<file path="config.mk">
export PLATFORM = asap7
export DESIGN_NAME = fetch_unit
export DESIGN_NICKNAME = d
export VERILOG_FILES = /design/src/rtl/fetch_unit.sv
export SDC_FILE = /design/constraint.sdc
export NUM_CORES = 1
export LEC_CHECK = 0
export BUFFER_PORTS_ARGS = -buffer_cell BUFx2_ASAP7_75t_R
export CAP_MARGIN = 25
export CORE_MARGIN = 3
export CORE_UTILIZATION = 44
export CORNER = BC
export CTS_CLUSTER_SIZE = 25
export DETAILED_ROUTE_END_ITERATION = 6
export PLACE_DENSITY = 0.69
export SYNTH_ARGS = -nofsm -noshare
export SYNTH_HDL_FRONTEND = slang
export SYNTH_SLANG_ARGS = --single-unit
</file>
<file path="constraint.sdc">
# times in ps, capacitances in fF
create_clock -name clk -period 460 [get_ports clk]
set_input_delay 69 -clock clk [delete_from_list [all_inputs] [get_ports clk]]
set_output_delay 69 -clock clk [all_outputs]
set_load 1 [all_outputs]
</file>
<file path="src/rtl/fetch_unit.sv">
// fetch_unit: instruction fetch stage sitting directly downstream of the
// program counter. It issues single-word reads for the current PC over a
// req/gnt/rvalid memory interface and asks the PC to advance on every accepted
// request. Returned words are buffered with their PCs in a small FIFO that
// decode drains through a valid/ready handshake. A flush throws away both the
// buffered and the in-flight instructions.
//
// Ports:
//   clk          system clock, rising edge
//   reset_n      asynchronous active-low reset
//   pc_addr      current PC from the program counter
//   flush        redirect, high in the cycle the PC is loaded
//   inc_pc       PC advance request, high when a read is accepted
//   imem_req     memory read request
//   imem_addr    memory read address (always equal to pc_addr)
//   imem_gnt     memory accepted the request this cycle
//   imem_rvalid  read data valid
//   imem_rdata   read data
//   instr_valid  buffer head holds an instruction
//   instr        instruction at the buffer head
//   instr_pc     PC of the instruction at the buffer head
//   instr_ready  decode accepts the head this cycle
module fetch_unit #(
  parameter int DEPTH  = 2,
  parameter int ADDR_W = 32,
  parameter int DATA_W = 32
) (
  input  logic              clk,
  input  logic              reset_n,
  input  logic [ADDR_W-1:0] pc_addr,
  input  logic              flush,
  output logic              inc_pc,
  output logic              imem_req,
  output logic [ADDR_W-1:0] imem_addr,
  input  logic              imem_gnt,
  input  logic              imem_rvalid,
  input  logic [DATA_W-1:0] imem_rdata,
  output logic              instr_valid,
  output logic [DATA_W-1:0] instr,
  output logic [ADDR_W-1:0] instr_pc,
  input  logic              instr_ready
);

  localparam int PTR_W = $clog2(DEPTH);
  localparam int CNT_W = PTR_W + 1;
  localparam logic [CNT_W-1:0] FULL = CNT_W'(DEPTH);

  localparam logic [1:0] S_IDLE    = 2'd0;
  localparam logic [1:0] S_REQ     = 2'd1;
  localparam logic [1:0] S_WAIT    = 2'd2;
  localparam logic [1:0] S_DISCARD = 2'd3;

  logic [1:0]        state;
  logic [1:0]        state_nxt;
  logic [CNT_W-1:0]  count;
  logic [CNT_W-1:0]  count_nxt;
  logic [PTR_W-1:0]  wr_ptr;
  logic [PTR_W-1:0]  rd_ptr;
  logic [ADDR_W-1:0] req_pc;
  logic [DATA_W-1:0] buf_data [DEPTH];
  logic [ADDR_W-1:0] buf_pc   [DEPTH];
  logic              has_room;
  logic              push;
  logic              pop;

  assign imem_addr = pc_addr;

  // Requests are only made when a slot is free, so the response of the single
  // outstanding read always has room in the buffer.
  assign has_room = (count < FULL);
  assign imem_req = (state == S_REQ) && !flush && has_room;
  assign inc_pc   = imem_req && imem_gnt;

  // A response that coincides with a flush belongs to the old path: drop it.
  assign push = (state == S_WAIT) && imem_rvalid && !flush;
  assign pop  = instr_valid && instr_ready;

  assign count_nxt = count + CNT_W'(push) - CNT_W'(pop);

  assign instr_valid = (count != '0);
  assign instr       = buf_data[rd_ptr];
  assign instr_pc    = buf_pc[rd_ptr];

  always_comb begin
    state_nxt = state;
    case (state)
      S_IDLE: begin
        if (has_room && !flush) state_nxt = S_REQ;
      end
      S_REQ: begin
        if (inc_pc) state_nxt = S_WAIT;
      end
      S_WAIT: begin
        if (imem_rvalid) begin
          // After a flush the buffer is emptied, so there is always room.
          state_nxt = (flush || (count_nxt < FULL)) ? S_REQ : S_IDLE;
        end else if (flush) begin
          state_nxt = S_DISCARD;
        end
      end
      S_DISCARD: begin
        // The stale response is still owed; swallow it before re-requesting.
        if (imem_rvalid) state_nxt = S_REQ;
      end
      default: state_nxt = S_IDLE;
    endcase
  end

  always_ff @(posedge clk or negedge reset_n) begin
    if (!reset_n) begin
      state  <= S_IDLE;
      count  <= '0;
      wr_ptr <= '0;
      rd_ptr <= '0;
      req_pc <= '0;
    end else begin
      state <= state_nxt;
      if (inc_pc) req_pc <= pc_addr;
      if (flush) begin
        count  <= '0;
        wr_ptr <= '0;
        rd_ptr <= '0;
      end else begin
        count <= count_nxt;
        if (push) wr_ptr <= wr_ptr + PTR_W'(1);
        if (pop)  rd_ptr <= rd_ptr + PTR_W'(1);
      end
    end
  end

  // Storage is cleared on reset so the head outputs read as zero afterwards.
  always_ff @(posedge clk or negedge reset_n) begin
    if (!reset_n) begin
      for (int i = 0; i < DEPTH; i++) begin
        buf_data[i] <= '0;
        buf_pc[i]   <= '0;
      end
    end else if (push) begin
      buf_data[wr_ptr] <= imem_rdata;
      buf_pc[wr_ptr]   <= req_pc;
    end
  end

endmodule

</file>
<file path="asap7_excerpts/config.mk">
# Some lines of asap7/config.mk
# The design's config.mk overrides what is set with ?=.
export DONT_USE_CELLS          = *x1p*_ASAP7* *xp*_ASAP7*
export DONT_USE_CELLS          += SDF* ICG*
export MIN_ROUTING_LAYER       ?= M2
export MIN_CLK_ROUTING_LAYER   ?= M4
export MAX_ROUTING_LAYER       ?= M7
</file>
<file path="asap7_excerpts/tech.lef">
# Some lines of asap7/lef/asap7_tech_1x_201209.lef
LAYER M1
  TYPE ROUTING ;
  DIRECTION VERTICAL ;
  PITCH 0.036 ;
  WIDTH 0.018 ;
END M1
LAYER M2
  TYPE ROUTING ;
  DIRECTION HORIZONTAL ;
  WIDTH 0.018 ;
  PITCH 0.045 0.036 ;
END M2
LAYER M3
  TYPE ROUTING ;
  DIRECTION VERTICAL ;
  PITCH 0.036 ;
  WIDTH 0.018 ;
END M3
LAYER M4
  TYPE ROUTING ;
  DIRECTION HORIZONTAL ;
  PITCH 0.048 ;
  WIDTH 0.024 ;
END M4
LAYER M5
  TYPE ROUTING ;
  DIRECTION VERTICAL ;
  PITCH 0.048 ;
  WIDTH 0.024 ;
END M5
LAYER M6
  TYPE ROUTING ;
  DIRECTION HORIZONTAL ;
  PITCH 0.064 ;
  WIDTH 0.032 ;
END M6
LAYER M7
  TYPE ROUTING ;
  DIRECTION VERTICAL ;
  PITCH 0.064 ;
  WIDTH 0.032 ;
  TYPE ROUTING ;
  DIRECTION VERTICAL ;
END M7
# Some lines of asap7/lef/asap7sc7p5t_28_R_1x_220121a.lef
SITE asap7sc7p5t
  CLASS CORE ;
  SIZE 0.054 BY 0.270 ;
END asap7sc7p5t
</file>
<file path="asap7_excerpts/setRC.tcl">
# Some lines of asap7/setRC.tcl
# kohm/um and fF/um, for estimates until the routed wires are extracted.
set_layer_rc -layer M2 -resistance 4.62311E-02 -capacitance 1.84542E-01
set_layer_rc -layer M3 -resistance 3.63251E-02 -capacitance 1.53955E-01
set_layer_rc -layer M4 -resistance 2.03083E-02 -capacitance 1.89434E-01
set_layer_rc -layer M5 -resistance 1.93005E-02 -capacitance 1.71593E-01
set_layer_rc -layer M6 -resistance 1.18619E-02 -capacitance 1.76146E-01
set_layer_rc -layer M7 -resistance 1.25311E-02 -capacitance 1.47030E-01
set_wire_rc -signal -resistance 3.23151E-02 -capacitance 1.73323E-01
set_wire_rc -clock -resistance 5.13971E-02 -capacitance 1.44549E-01
</file>
<file path="asap7_excerpts/cells.lib">
/* Excerpt of the cell library that the flow read, with its values unchanged. It holds, for a
   selection of cell families, the type with the most instances after synthesis of the first run.
   Some cells of the worst setup path after synthesis of the first run are included. Delay tables
   are given for some arcs of that path. All files have the units and conditions of the first.
   Everything else is left out. */
/* asap7/lib/NLDM/asap7sc7p5t_INVBUF_RVT_FF_nldm_220122.lib.gz */
library (asap7sc7p5t_INVBUF_RVT_FF_nldm_211120) {
  delay_model : table_lookup;
  capacitive_load_unit (1,ff);
  leakage_power_unit : "1pW";
  time_unit : "1ps";
  voltage_unit : "1V";
  input_threshold_pct_fall : 50;
  input_threshold_pct_rise : 50;
  nom_temperature : 0;
  nom_voltage : 0.77;
  output_threshold_pct_fall : 50;
  output_threshold_pct_rise : 50;
  slew_lower_threshold_pct_fall : 10;
  slew_lower_threshold_pct_rise : 10;
  slew_upper_threshold_pct_fall : 90;
  slew_upper_threshold_pct_rise : 90;
  operating_conditions (PVT_0P77V_0C) {
    process : 1;
    temperature : 0;
    voltage : 0.77;
  }
  lu_table_template (delay_template_7x7_x1) {
    variable_1 : input_net_transition;
    variable_2 : total_output_net_capacitance;
  }
  cell (BUFx6f_ASAP7_75t_R) {
    area : 0.1458;
    pin (Y) {
      direction : output;
      function : "A";
      timing () {
        related_pin : "A";
        timing_sense : positive_unate;
        timing_type : combinational;
        cell_rise (delay_template_7x7_x1) {
          index_1 ("5, 10, 20, 40, 80, 160, 320");
          index_2 ("2.88, 5.76, 11.52, 23.04, 46.08, 92.16, 184.32");
          values ( \
            "11.1796, 12.8783, 15.8158, 21.211, 31.6714, 52.4367, 93.878", \
            "12.7552, 14.4453, 17.3573, 22.7503, 33.1754, 54.0266, 95.4381", \
            "15.2904, 17.0001, 19.9247, 25.3504, 35.7968, 56.5456, 97.9057", \
            "18.7636, 20.5212, 23.5191, 28.9429, 39.4394, 60.216, 101.649", \
            "23.2679, 25.1298, 28.2278, 33.6601, 44.03, 64.9119, 106.453", \
            "28.7549, 30.8306, 34.1025, 39.6278, 50.11, 70.8639, 112.367", \
            "34.8474, 37.2272, 40.9109, 46.8083, 57.3144, 77.7961, 119.399" \
          );
        }
      }
    }
    pin (A) {
      direction : input;
      capacitance : 1.33316;
      rise_capacitance : 1.33316;
      fall_capacitance : 1.32962;
    }
  }
}
/* asap7/lib/NLDM/asap7sc7p5t_OA_RVT_FF_nldm_211120.lib.gz */
library (asap7sc7p5t_OA_RVT_FF_nldm_211120) {
  cell (OA21x2_ASAP7_75t_R) {
    area : 0.10206;
    leakage_power () {
      value : 118.393;
    }
    pin (Y) {
      direction : output;
      function : "(A1 * B) + (A2 * B)";
    }
    pin (A1) {
      direction : input;
      capacitance : 0.618357;
      rise_capacitance : 0.61012;
      fall_capacitance : 0.618357;
    }
    pin (A2) {
      direction : input;
      capacitance : 0.64849;
      rise_capacitance : 0.64849;
      fall_capacitance : 0.648421;
    }
    pin (B) {
      direction : input;
      capacitance : 0.636321;
      rise_capacitance : 0.636321;
      fall_capacitance : 0.629252;
    }
  }
}
/* asap7/lib/NLDM/asap7sc7p5t_SIMPLE_RVT_FF_nldm_211120.lib.gz */
library (asap7sc7p5t_SIMPLE_RVT_FF_nldm_250407) {
  lu_table_template (delay_template_7x7) {
    variable_1 : input_net_transition;
    variable_2 : total_output_net_capacitance;
  }
  cell (AND4x1_ASAP7_75t_R) {
    area : 0.10206;
    pin (Y) {
      direction : output;
      function : "(A * B * C * D)";
      timing () {
        related_pin : "D";
        timing_sense : positive_unate;
        timing_type : combinational;
        cell_rise (delay_template_7x7) {
          index_1 ("5, 10, 20, 40, 80, 160, 320");
          index_2 ("0.72, 1.44, 2.88, 5.76, 11.52, 23.04, 46.08");
          values ( \
            "21.5407, 24.4278, 29.2699, 37.665, 53.196, 83.5155, 143.911", \
            "22.1376, 25.022, 29.858, 38.2563, 53.791, 84.1086, 144.489", \
            "23.1777, 26.0617, 30.894, 39.2961, 54.8279, 85.1505, 145.556", \
            "24.6138, 27.5692, 32.4811, 40.9674, 56.5559, 86.8762, 147.269", \
            "26.7493, 29.7651, 34.758, 43.3363, 59.0565, 89.5232, 149.919", \
            "29.9204, 33.1069, 38.3001, 47.0652, 62.9146, 93.4259, 153.977", \
            "34.1975, 37.717, 43.3561, 52.6223, 68.9572, 99.7136, 160.329" \
          );
        }
      }
    }
    pin (A) {
      direction : input;
      capacitance : 0.65759;
      rise_capacitance : 0.656388;
      fall_capacitance : 0.65759;
    }
    pin (B) {
      direction : input;
      capacitance : 0.613859;
      rise_capacitance : 0.613859;
      fall_capacitance : 0.603316;
    }
    pin (C) {
      direction : input;
      capacitance : 0.612111;
      rise_capacitance : 0.612111;
      fall_capacitance : 0.600632;
    }
    pin (D) {
      direction : input;
      capacitance : 0.630056;
      rise_capacitance : 0.630056;
      fall_capacitance : 0.617848;
    }
  }
  cell (NAND2x1_ASAP7_75t_R) {
    area : 0.08748;
    cell_leakage_power : 73.0228;
    leakage_power () {
      value : 73.0228;
    }
    pin (Y) {
      direction : output;
      function : "(!A) + (!B)";
    }
    pin (A) {
      direction : input;
      capacitance : 1.07898;
      rise_capacitance : 1.07898;
      fall_capacitance : 1.04531;
    }
    pin (B) {
      direction : input;
      capacitance : 1.08055;
      rise_capacitance : 1.07894;
      fall_capacitance : 1.08055;
    }
  }
  cell (NOR2x2_ASAP7_75t_R) {
    area : 0.1458;
    pin (Y) {
      direction : output;
      function : "(!A * !B)";
      timing () {
        related_pin : "B";
        timing_sense : negative_unate;
        timing_type : combinational;
        cell_rise (delay_template_7x7) {
          index_1 ("5, 10, 20, 40, 80, 160, 320");
          index_2 ("1.44, 2.88, 5.76, 11.52, 23.04, 46.08, 92.16");
          values ( \
            "6.09016, 8.06951, 11.8775, 19.3542, 34.1921, 63.8194, 123.039", \
            "7.48035, 9.57951, 13.4041, 20.9057, 35.7729, 65.4195, 124.63", \
            "9.25752, 12.0381, 16.54, 24.08, 38.9748, 68.6449, 127.871", \
            "11.6423, 15.2468, 21.14, 30.3126, 45.4381, 75.0007, 134.34", \
            "14.76, 19.5049, 27.2185, 39.2934, 57.8292, 88.1072, 147.358", \
            "18.9692, 25.131, 35.1373, 51.0353, 75.4672, 112.901, 173.518", \
            "24.5708, 32.5985, 45.5831, 66.4232, 98.5469, 147.987, 223.113" \
          );
        }
      }
    }
    pin (A) {
      direction : input;
      capacitance : 2.10831;
      rise_capacitance : 2.03878;
      fall_capacitance : 2.10831;
    }
    pin (B) {
      direction : input;
      capacitance : 2.22658;
      rise_capacitance : 2.22658;
      fall_capacitance : 2.22236;
    }
  }
}
/* asap7/lib/NLDM/asap7sc7p5t_SEQ_RVT_FF_nldm_220123.lib */
library (asap7sc7p5t_SEQ_RVT_FF_nldm_220123) {
  cell (DFFASRHQNx1_ASAP7_75t_R) {
    area : 0.37908;
    leakage_power () {
      value : 190.671;
    }
    pin (QN) {
      direction : output;
      function : "IQN";
    }
    pin (CLK) {
      direction : input;
      capacitance : 0.503152;
      rise_capacitance : 0.503152;
      fall_capacitance : 0.502958;
    }
    pin (D) {
      direction : input;
      capacitance : 0.623429;
      rise_capacitance : 0.623429;
      fall_capacitance : 0.620511;
    }
    pin (RESETN) {
      direction : input;
      capacitance : 0.802909;
      rise_capacitance : 0.802909;
      fall_capacitance : 0.800303;
    }
    pin (SETN) {
      direction : input;
      capacitance : 1.16446;
      rise_capacitance : 1.16211;
      fall_capacitance : 1.16446;
    }
    ff (IQN,IQNN) {
      clear : "!SETN";
      clocked_on : "CLK";
      next_state : "!D";
      preset : "!RESETN";
    }
  }
}
</file>
* Word-level counts from Yosys, hierarchy flattened
Cells that the tools add are included.
W data, S select, Z words.
** Operators by class
- Reduce and logical (&&, ||, !) cells :: 15
- Shift operators :: 0
- Div/mod/pow operators :: 0
- Multiply operators :: 0
- Mux-type cells :: 22
- Bitwise operators :: 2
- Add/subtract/negate cells :: 4
- Magnitude comparators :: 5
- Equality and inequality tests :: 7
** Operator list (number)
- $mux W32 :: 7
- $bwmux W64 :: 2
- $demux W32 S1 :: 1
- $mux W2 :: 6
- $logic_and A1 B1 Y1 :: 8
- $pmux W2 S4 :: 1
- $ne A2 B2 Y1 const B :: 3
- $reduce_bool A2 Y1 :: 3
- $mux W1 :: 5
- $eq A2 B2 Y1 const B :: 2
- $ge A2 B2 Y1 const B :: 2
- $lt A2 B2 Y1 const B :: 2
- $not A1 Y2 :: 2
- $reduce_and A4 Y1 :: 1
- $ne A3 B3 Y1 const B :: 1
- $add A1 B1 Y1 const B :: 2
- $add A2 B1 Y2 :: 1
- $eq A2 B1 Y1 const B :: 1
- $logic_not A2 Y1 :: 1
- $lt A2 B1 Y1 const B :: 1
- $sub A2 B1 Y2 :: 1
- $logic_not A1 Y1 :: 1
- $logic_or A1 B1 Y1 :: 1
** Word-level totals
- Word-level logic and storage cells :: 64
- ROM bits :: 0
- Memories :: 0
- Bits in latches :: 0
- Output and inout bits :: 99
- Memory bits (writable) :: 0
- Flip-flop bits (word level) :: 166

* Longest topological paths before layout
Gate-level depths: netlist of the first run.
- Word-level depth :: 10
- Depth in mapped cells :: 7
- Gate-level depth less buffers :: 4

* Worst setup path before layout of the first run
Ideal clock, no wire load.
- Kind :: input to output
- From :: in flush
- To :: out inc_pc
- Path slack :: 250.2 ps
- Data arrival time :: 140.8 ps
- Stages on the path :: 4
- Path buffers :: 2
- Cells stage by stage :: NOR2x2 > AND4x1 > BUFx6f > BUFx4f
** Between the ends
- Cells in the longest elaborated chain, start to end :: 4
** RTL lines
- start, declared :: RTL line 31 : input logic flush,
- $logic_not A1 Y1 :: RTL line 71 : assign imem_req = (state == S_REQ) && !flush && has_room;
- $logic_and A1 B1 Y1 (2 in series) :: RTL line 71
- $logic_and A1 B1 Y1 :: RTL line 72 : assign inc_pc = imem_req && imem_gnt;
- end, declared :: RTL line 32 : output logic inc_pc,
No other way between the ends.

* Worst setup path after layout of the first run
- From :: reg rd_ptr
- To :: out instr[25]
** Between the ends
- Cells in the longest elaborated chain, start to end :: 4
** RTL lines
- start, declared :: RTL line 58 : logic [PTR_W-1:0] rd_ptr;
- start signal, assigned :: RTL line 126 : if (pop) rd_ptr <= rd_ptr + PTR_W'(1);
- $not A1 Y2 (implied by the code) :: RTL line 81 : assign instr = buf_data[rd_ptr];
- $mux W32 (implied by the code) (3 in series) :: RTL line 81
- end, declared :: RTL line 39 : output logic [DATA_W-1:0] instr,
No other way between the ends. The select of a mux whose other input is x is not followed.

* The excerpt's cells in the synthesized netlist of the first run
** Cells by type
- DFFASRHQNx1 :: number 166, area 62.927 sq um
- OA21x2 :: number 100, area 10.206 sq um
- NAND2x1 :: number 100, area 8.748 sq um
- BUFx6f :: number 4, area 0.583 sq um
- AND4x1 :: number 4, area 0.408 sq um
- NOR2x2 :: number 1, area 0.146 sq um
- types not in the excerpt (21) :: number 426, area 36.392 sq um
- all cells :: number 801, area 119.410 sq um

* Worst setup path after synthesis of the first run, arc by arc
Ideal clock, no wire load.
** Launch
- Kind :: input to output
- Input arrival :: 69.0 ps
** Arcs
- NOR2x2 :: pins B -> Y, edge in and out fall -> rise, input transition 0.0 ps, fanout 2, load capacitance 1.28 fF, arc delay 4.5 ps
- AND4x1 :: pins D -> Y, edge in and out rise -> rise, input transition 8.0 ps, fanout 3, load capacitance 2.60 fF, arc delay 28.7 ps
- BUFx6f :: pins A -> Y, edge in and out rise -> rise, input transition 22.0 ps, fanout 10, load capacitance 11.70 fF, arc delay 20.4 ps
- BUFx4f :: pins A -> Y, edge in and out rise -> rise, input transition 15.4 ps, fanout 10, load capacitance 6.70 fF, arc delay 18.3 ps
** End of the path
- Data arrival time :: 140.8 ps
- Data required time :: 391.0 ps
- Path slack :: 250.2 ps

==> results of run 1 <==
==> cell type report <==
cell class	count	area [um^2]
Clock buffer	20	4.01
Clock inverter	10	0.846
Fill cell	1452	125
Inverter	69	3.06
Multi-Input combinational cell	483	46.1
Sequential cell	166	62.9
Tap cell	120	3.50
Tie cell	166	7.26
Timing Repair Buffer	179	13.6
==> metrics by stage <==
stage / instances / setup slack [ps]
2_1_floorplan: 966 / 250
3_3_place_gp: 1183 / 184
3_5_place_dp: 1183 / 181
4_1_cts: 1213 / 153
5_1_grt: 1213 / 133
6_report: 1213 / 135
==> layer usage <==
metal | vias up | share of wire | global-route usage
M3 | 371 | 0.44 | 0.109
M4 | 101 | 0.13 | 0.0381
M6 | 0 | 0 | 0
M2 | 4174 | 0.37 | 0.126
M7 | - | 0 | 0
M1 | 2917 | - | -
M5 | 0 | 0.061 | 0.0268
==> power breakdown <==
| part | total [uW] | internal (uW) | switching (uW) |
|---|---|---|---|
| Sequential | 946 | 766 | 180 |
| Combinational | 770 | 465 | 305 |
| Clock | 469 | 256 | 213 |
| Total | 2190 | 1490 | 698 |
==> cell usage after synthesis <==
| library cell | count | area share |
|---|---|---|
| INVx2 | 1 | 0.00049 |
| XNOR2x2 | 2 | 0.0027 |
| BUFx4f | 1 | 0.00098 |
| OR5x1 | 1 | 0.00098 |
| INVx1 | 67 | 0.025 |
| AND2x2 | 67 | 0.049 |
| NOR2x2 | 1 | 0.0012 |
| BUFx6f | 4 | 0.0049 |
| INVx3 | 1 | 0.00061 |
| AOI211x1 | 2 | 0.0029 |
| AO21x1 | 65 | 0.048 |
| BUFx12f | 4 | 0.0088 |
| AOI21x1 | 33 | 0.032 |
| OR4x1 | 1 | 0.00085 |
| OA21x2 | 100 | 0.085 |
| OR3x1 | 1 | 0.00073 |
| DFFASRHQNx1 | 166 | 0.53 |
| NOR2x1 | 64 | 0.047 |
| AND5x2 | 2 | 0.0049 |
| AND3x1 | 3 | 0.0022 |
| AO21x2 | 36 | 0.031 |
| OR2x2 | 1 | 0.00073 |
| TIEHIx1 | 1 | 0.00037 |
| NAND2x1 | 100 | 0.073 |
| BUFx2 | 58 | 0.035 |
| AND4x1 | 4 | 0.0034 |
| BUFx3 | 15 | 0.011 |
==> kinds of logic after synthesis <==
logic type | count (synthesis)
compound gates | 236
buf+inv | 151
other cells | 1
simple gates | 245
flops | 166
xor+xnor | 2
==> sequential cells by signal (all words and copies together), names as in the netlist <==
name and flops:
buf_data 64, buf_pc 64, req_pc 32, count 2, state 2, rd_ptr 1, wr_ptr 1
==> critical path: stages, from the launching register on <==
cell and delay [ps]:
DFFASRHQNx1 45, BUFx6f 26, NAND2x1 34, OA21x2 19, BUFx2 14
==> how the worst min path moves through the flow <==
stage / to / from / cells after the start
after floorplan: buf_pc[32]$_DFFE_PN0P_ / buf_pc[32]$_DFFE_PN0P_ / 1
after CTS: req_pc[7]$_DFFE_PN0P_ / pc_addr[7] / 2
after global placement: buf_pc[43]$_DFFE_PN0P_ / buf_pc[43]$_DFFE_PN0P_ / 1
after global routing: req_pc[4]$_DFFE_PN0P_ / pc_addr[4] / 2
final: req_pc[7]$_DFFE_PN0P_ / reset_n / 1
after detailed placement: buf_pc[43]$_DFFE_PN0P_ / buf_pc[43]$_DFFE_PN0P_ / 1
==> out/qor.yml, run 1 <==
status: "complete, no violations"
drtIter0Drc: 152
p_per_area_mw_per_mm2: 15500
cts_tree: "done"
cts_max_path_buffers: 2
drt_wl_total_um: 2540
period_share: 0.708
dr.pass1.iters: 4
worstSetupPathType: "reg2out"
drc: 0
avgViaCountPerCell: 6.23
clock-sinks: 166
drive_gt1_frac: 0.385
io_buffers: 168
cp-end-kind: "primary output"
cts_made_buffers: 17
synthCells: 801
worstPathRequired_ps: 391
routabilityCongestion: 0.514
cts_setup_buffers: 0
tightest_slew_ps: 193
hold_viol: 0
r2r_start: "state[1]$_DFFE_PN0P_"
die_h_um: 22.5
cts-hold-fix-buffers: 0
grt-ovfl-total: 0
post-route-cell-area_um2: 141
synth_cell_types: 27
diodes: 0
yosys.area_share.simple: 0.184
wire_per_inst_um: 2.09
slew-limit-headroom: 0.396
crit_path_max_fanout: 74
placed_area_um2: 136
start_kind: "flop"
p_leak_uw: 0.0710
layout.cells.most_common_list: "167 x BUFx2, 166 x DFFASRHQNx1, 166 x TIEHIx1, 100 x NAND2x1, 100 x OA21x2"
m4_length_um: 330
yosysWarnings: 1
whs_ps: 18.8
yosysSeqAreaShare: 0.527
synth_area_um2: 119
pin_count: 169
dp_hpwl_um: 1880
clk_pin_slew_ps: 14
rr_worst_depth: 5
synth_comb_area_leader: "compound AO/OA/AOI/OAI gates"
synth-xor-area-share: 0.00269
setup-violations-final: 0
max_freq_mhz: 3070
timing.max_cap.violations: 0
synth_compound_area_frac: 0.199
ant_nets: 0
via_count: 7563
first_global_vias: 6974
grt_first_pass_wirelength_um: 3900
ir_drop_mv: 6.55
grt_max_degree: 75
insertion_delay_ps: 62
setup_tns_ps: 0
slew_violations: 0
htree_levels: 4
rsz0062_at_grt: "false"
dieArea_um2: 505
worstSetupStartpoint: "rd_ptr$_DFFE_PN0P_"
coreArea_um2: 266
fin_crit_ps: 325
total_power_uw: 2190
fp.dieW_um: 22.5
crit_path_end: "instr[25]"
initial_utilization: 0.449
cts_root_buf: "BUFx4"
cp.arrival_ps: 257
layout_commonest_cell: "BUFx2"
area.growth.synth_to_final_pct: 18.3
m2Wirelength_um: 943
hold_class: "in2async"
grt_use_total: 0.0605
cts_resized: 0
reg2reg_setup_slack_ps: 203
rows: 60
ys_ff_latch: 166
syn_avg_cell_area_um2: 0.149
r2r-end: "buf_data[22]$_DFFE_PN0P_"
fin_skew_ps: 4.08
synth_fa_ha_area_frac: 0
layout.nets: 1152
finalCoreUtilization: 0.531
route.m3.wl_um: 1110
No activity file was read; power rests on OpenSTA's default activity.
==> run 2: changes to the inputs <==
PLACE_DENSITY = 0.71   (was 0.69)
clock period = 260 ps   (was 460 ps; I/O delays follow)
==> run 2 against run 1 <==
Combinational power is 84% higher. Wire length grew 9.5%. Global-route usage increased by 0.36 points. Non-clock buffer count is 115 higher. Final cell count grew 9.6%. First-iteration DRC count up 24%. Worst setup slack worse by 130 ps. Worst hold slack lost 17 ps. Sequential share of layout area shrank 3.3 points. Critical endpoint is now instr[24]. Power grew 82%.
==> out/qor.yml, run 2 (synthesized netlist as in run 1, its figures left out) <==
fin_crit_ps: 254
largestRegisters: "buf_data (64), buf_pc (64), req_pc (32)"
grt_max_degree: 66  # -12%
drc: 0  # unchanged
die_h_um: 22.5  # unchanged
use_m4: 0.0333  # -0.00481
avgViaCountPerCell: 6.07  # -2.6%
area.growth.synth_to_final_pct: 27.8
p_leak_uw: 0.0814  # +15%
m4_length_um: 359  # +8.8%
slew-limit-headroom: 0.693  # +0.297
ir_drop_mv: 10.0  # +53%
cp-end-kind: "primary output"
tightest_slew_ps: 98.3  # -95.2 ps
coreArea_um2: 266  # unchanged
routabilityCongestion: 0.513  # -0.25%
layout_commonest_cell: "BUFx2"
grt-ovfl-total: 0  # unchanged
route.m3.wl_um: 1270  # +15%
dr.pass1.iters: 3  # -1
pin_count: 169  # unchanged
worstPathRequired_ps: 221  # -170 ps
initial_utilization: 0.449  # unchanged
worstSetupStartpoint: "rd_ptr$_DFFE_PN0P_"
diodes: 0  # unchanged
setup-violations-final: 0  # unchanged
r2r_start: "state[1]$_DFFE_PN0P_"
fp.dieW_um: 22.5  # unchanged
rsz0062_at_grt: "true"
htree_levels: 4  # unchanged
via_count: 8078  # +6.8%
fin_skew_ps: 5.01  # +0.930 ps
wire_per_inst_um: 2.09  # -0.10%
cts_tree: "done"
hold_class: "in2reg"
clock-sinks: 166  # unchanged
rows: 60  # unchanged
cp.arrival_ps: 215  # -41 ps
crit_path_max_fanout: 32  # -57%
start_kind: "flop"
drtIter0Drc: 189  # +24%
status: "complete, no violations"
grt_busiest_layer: "M2"
m3_usage: 0.118  # +0.00945
slew_violations: 0  # unchanged
grt_first_pass_wirelength_um: 4120  # +5.7%
first_global_vias: 7342  # +5.3%
dieArea_um2: 505  # unchanged
p_per_area_mw_per_mm2: 26000  # +68%
drt_wl_total_um: 2780  # +9.5%
insertion_delay_ps: 64  # +2 ps
n_fill_cell: 1400  # -3.6%
m2Wirelength_um: 1030  # +8.9%
use_m2: 0.141  # +0.0152
layout.nets: 1267  # +10%
hold_start: "imem_rdata[16]"
placed_area_um2: 138  # +1.0%
cts_max_path_buffers: 2  # unchanged
period_share: 0.978
worstSetupPathType: "reg2out"
timing.max_cap.violations: 0  # unchanged
io_buffers: 168  # unchanged
grt_use_total: 0.0640  # +0.00358
clk_pin_slew_ps: 16  # +2 ps
drive_gt1_frac: 0.448  # +0.0628
cts_made_buffers: 17  # unchanged
dp_hpwl_um: 1910  # +1.5%
post-route-cell-area_um2: 153  # +8.0%
layout.cells.most_common_list: "264 x BUFx2, 166 x DFFASRHQNx1, 166 x TIEHIx1, 100 x OA21x2, 96 x NAND2x1"
cts_root_buf: "BUFx4"
total_power_uw: 3970  # +82%
max_freq_mhz: 3930
ant_nets: 0  # unchanged
hold_viol: 0  # unchanged
run 2: cell types whose count changed in the layout (fill, tap and decap cells not counted), moves of 3 or more:
cell / delta
BUFx16f: +3
BUFx2: +97
BUFx3: +13
CKINVDCx6p67: +3
INVx3: -4
INVx5: +3
NAND2x1: -4
NAND2x2: +4
run 2: cell type report:
cell class / instances / area (um^2) / area share
sequential: 166 / 62.9 / 0.412
multi-input combinational: 483 / 46.3 / 0.304
timing repair buffer: 294 / 23.4 / 0.154
tie: 166 / 7.26 / 0.0476
clock buffer: 20 / 3.91 / 0.0256
tap: 120 / 3.50 / 0.0229
inverter: 69 / 3.06 / 0.0201
clock inverter: 12 / 2.14 / 0.0140
run 2: path summary, 6_finish.rpt:
check | depth (start not counted) | to | slack (ps)
setup / recovery | 6 | instr[24] | 6
hold / removal | 3 | buf_data[48]$_DFFE_PN0P_ | 2
setup reg to reg | 5 | buf_data[22]$_DFFE_PN0P_ | 41
hold reg to reg | 1 | buf_pc[35]$_DFFE_PN0P_ | 40
max in group asynchronous | 4 | buf_data[31]$_DFFE_PN0P_ | 182
min in group asynchronous | 3 | buf_data[5]$_DFFE_PN0P_ | 7
run 2: report_power, final:
group | switching, uW | internal [uW]
clock | 418 | 457
combinational | 554 | 861
sequential | 325 | 1350
total | 1300 | 2670
run 2: metal layers:
layer	part of all wire	vias to the layer above
M7	0	-
M6	0	0
M5	0.043	0
M4	0.13	92
M3	0.46	460
M2	0.37	4377
M1	-	3149
run 2: repair_timing:
action | CTS | global route
gates cloned | 1 | 3
hold buffers | 92 | 4
setup buffers | 1 | 3
gates resized for setup | 0 | 4
pin swaps | 0 | 2
setup endpoints to repair | 3 | 58
endpoints found under the hold margin | 113 | 4
run 2: through the flow:
step / util / hold WS (ps) / std cells / TNS [ps] / setup slack (ps)
floorplan: - / 22.1 / 966 / 0 / 82.4
global placement: 0.518 / 39.3 / 1194 / 0 / 56.7
detailed placement: 0.518 / 39.8 / 1194 / 0 / 53.9
CTS: 0.568 / 0.000562 / 1320 / 0 / 10.0
global route: 0.574 / 0.0655 / 1330 / -14.3 / -2.04
finish: 0.574 / 1.96 / 1330 / 0 / 5.84
run 2: worst max-delay path, stage by stage (launching register included):
cell and delay (ps):
DFFASRHQNx1 43, BUFx3 20, BUFx3 16, BUFx16f 20, NAND2x1 15, OA21x2 17
BUFx2 13
==> run 3: changes to the inputs <==
ABC_CLOCK_PERIOD_IN_PS = 260   (was unset)
MAX_ROUTING_LAYER = M5   (was unset)
==> run 3 against run 2 <==
The run now ends with setup timing unresolved. Register-to-register slack got worse by 6 ps. Clock skew up 0.30 ps. Wire length down 0.65%. Sequential share of layout area fell by 0.059 points. Critical endpoint is now instr[23]. Largest power group unchanged. Highest routed layer unchanged.
==> out/qor.yml, run 3 (synthesized netlist as in run 1, its figures left out) <==
drc: 0  # unchanged
setup-violations-final: 2  # +2
drive_gt1_frac: 0.456  # +0.00795
slowest_stage: "DFFASRHQNx1"
grt_max_degree: 79  # +20%
post-route-cell-area_um2: 153  # +0.14%
m2Wirelength_um: 1050  # +1.9%
via_count: 8263  # +2.3%
clock-sinks: 166  # unchanged
max_freq_mhz: 3840  # -2.5%
worstSetupStartpoint: "rd_ptr$_DFFE_PN0P_"
placed_area_um2: 138  # about the same
r2r_start: "state[1]$_DFFE_PN0P_"
fin_cells: 1344  # +1.1%
crit_path_max_fanout: 39  # +22%
insertion_delay_ps: 64  # about the same
worstSetupPathType: "reg2out"
violations: "setup timing"
n_fill_cell: 1392  # -0.57%
cts_max_path_buffers: 2  # unchanged
fp.dieW_um: 22.5  # unchanged
drt_wl_total_um: 2760  # -0.65%
whs_ps: 2.54  # +0.577 ps
grt-ovfl-total: 0  # unchanged
r2r-end: "buf_data[54]$_DFFE_PN0P_"
cp-end-kind: "primary output"
ant_nets: 0  # unchanged
htree_levels: 4  # unchanged
pin_count: 169  # unchanged
avgViaCountPerCell: 6.15  # +1.2%
io_buffers: 168  # unchanged
layout.cells.most_common_list: "285 x BUFx2, 166 x DFFASRHQNx1, 166 x TIEHIx1, 100 x OA21x2, 94 x NAND2x1"
wire_per_inst_um: 2.06  # -1.7%
dr.pass1.iters: 3  # unchanged
layout_commonest_cell: "BUFx2"
setup_tns_ps: -0.756  # -0.756 ps
drtIter0Drc: 201  # +6.3%
ir_drop_mv: 10.6  # +6.1%
route.m3.wl_um: 1300  # +2.0%
routabilityCongestion: 0.542  # +5.6%
slew-limit-headroom: 0.547  # -0.146
rr_worst_depth: 4  # -1
timing.max_cap.violations: 0  # unchanged
die_h_um: 22.5  # unchanged
cts_made_buffers: 17  # unchanged
hold_viol: 0  # unchanged
start_kind: "flop"
first_global_vias: 7486  # +2.0%
m4_length_um: 313  # -13%
diodes: 0  # unchanged
cp.arrival_ps: 222  # +7 ps
p_leak_uw: 0.0807  # -0.91%
fin_ws_ps: -0.728  # -6.57 ps
largestRegisters: "buf_data (64), buf_pc (64), req_pc (32)"
grt_first_pass_wirelength_um: 4140  # +0.39%
rows: 60  # unchanged
status: "finished, violations left"
coreArea_um2: 266  # unchanged
grt_use_total: 0.0827  # +0.0187
cts_tree: "done"
area.growth.synth_to_final_pct: 27.9
clk_pin_slew_ps: 13  # -2 ps
reg2reg_setup_slack_ps: 35  # -6 ps
dp_hpwl_um: 1910  # about the same
dieArea_um2: 505  # unchanged
period_share: 1.00  # +0.0253
layout.nets: 1282  # +1.2%
dp.cells: 1193  # -0.084%
critPathMaxStageDelay_ps: 44  # about the same
crit_chain: "BUFx3 > BUFx24 > NAND2x1 > OA21x2 > BUFx2"
crit_path_end: "instr[23]"
fin_crit_ps: 261  # +6.57 ps
tightest_slew_ps: 145  # +46.8 ps
fin_skew_ps: 5.31  # +0.295 ps
hold_class: "in2async"
worstPathRequired_ps: 221  # about the same
rsz0062_at_grt: "true"
p_per_area_mw_per_mm2: 26000  # -0.27%
cts_root_buf: "BUFx4"
slew_violations: 0  # unchanged
initial_utilization: 0.449  # unchanged
[run 3: cell count changes in the layout (fill, tap and decap cells not counted)]
cell	before	now
CKINVDCx6p67	3	1
BUFx2	264	285
NAND2x1	96	94
NAND2x2	4	6
INVx5	5	4
BUFx8	1	2
BUFx6f	7	9
INVx3	1	2
BUFx16f	3	1
BUFx3	19	12
INVx4	3	4
[run 3: how the worst min path moves through the flow]
stage	from	end	slack [ps]	cells after the start
2_1_floorplan	reset_n	buf_data[0]$_DFFE_PN0P_	22	0
3_3_place_gp	buf_pc[48]$_DFFE_PN0P_	buf_pc[48]$_DFFE_PN0P_	40	1
3_5_place_dp	buf_pc[45]$_DFFE_PN0P_	buf_pc[45]$_DFFE_PN0P_	40	1
4_1_cts	instr_ready	count[1]$_DFF_PN0_	0.08	3
5_1_grt	imem_rdata[29]	buf_data[61]$_DFFE_PN0P_	0.3	3
6_report	reset_n	buf_pc[11]$_DFFE_PN0P_	3	3
[run 3: routing by layer]
layer,part of all wire,GRT usage
M2,0.38,0.140
M3,0.47,0.122
M4,0.11,0.0310
M5,0.038,0.0189
M6,0,-
M7,0,-
[run 3: report_power, final]
group	internal [uW]	switching, uW
clock	450	401
combinational	869	568
sequential	1360	322
total	2670	1290
[run 3: through the flow]
| step | worst slack, ps | power [uW] | util |
|---|---|---|---|
| 2_1_floorplan | 82.4 | 2700 | - |
| 3_3_place_gp | 59.0 | 3090 | 0.518 |
| 3_5_place_dp | 56.7 | 3100 | 0.518 |
| 4_1_cts | 3.58 | 3980 | 0.564 |
| 5_1_grt | -10.2 | 4120 | 0.575 |
| 6_report | -0.728 | 3970 | 0.575 |
[run 3: cell type report]
cell class | instances | area [um^2] | area share
flip-flops and latches | 166 | 62.9 | 0.412
clock buffers | 20 | 3.91 | 0.0256
tie cells | 166 | 7.26 | 0.0475
well taps | 120 | 3.50 | 0.0229
repair buffers | 309 | 24.2 | 0.158
inverters | 69 | 3.06 | 0.0200
clock inverters | 11 | 1.50 | 0.00983
multi-input cells | 483 | 46.5 | 0.304
[run 3: repair_timing]
item	4_1_cts	5_1_grt
setup buffers	1	1
endpoints found under the hold margin	111	25
resized for setup	1	6
hold buffers	92	25
gates cloned	0	2
setup endpoints to repair	7	40
pin swaps	0	2
[run 3: critical path, delay by kind of cell (launching register included)]
| kind | cells | cell delay [ps] |
|---|---|---|
| buf+inv | 3 | 55 |
| compound gates | 1 | 18 |
| flops | 1 | 44 |
| simple gates | 1 | 21 |
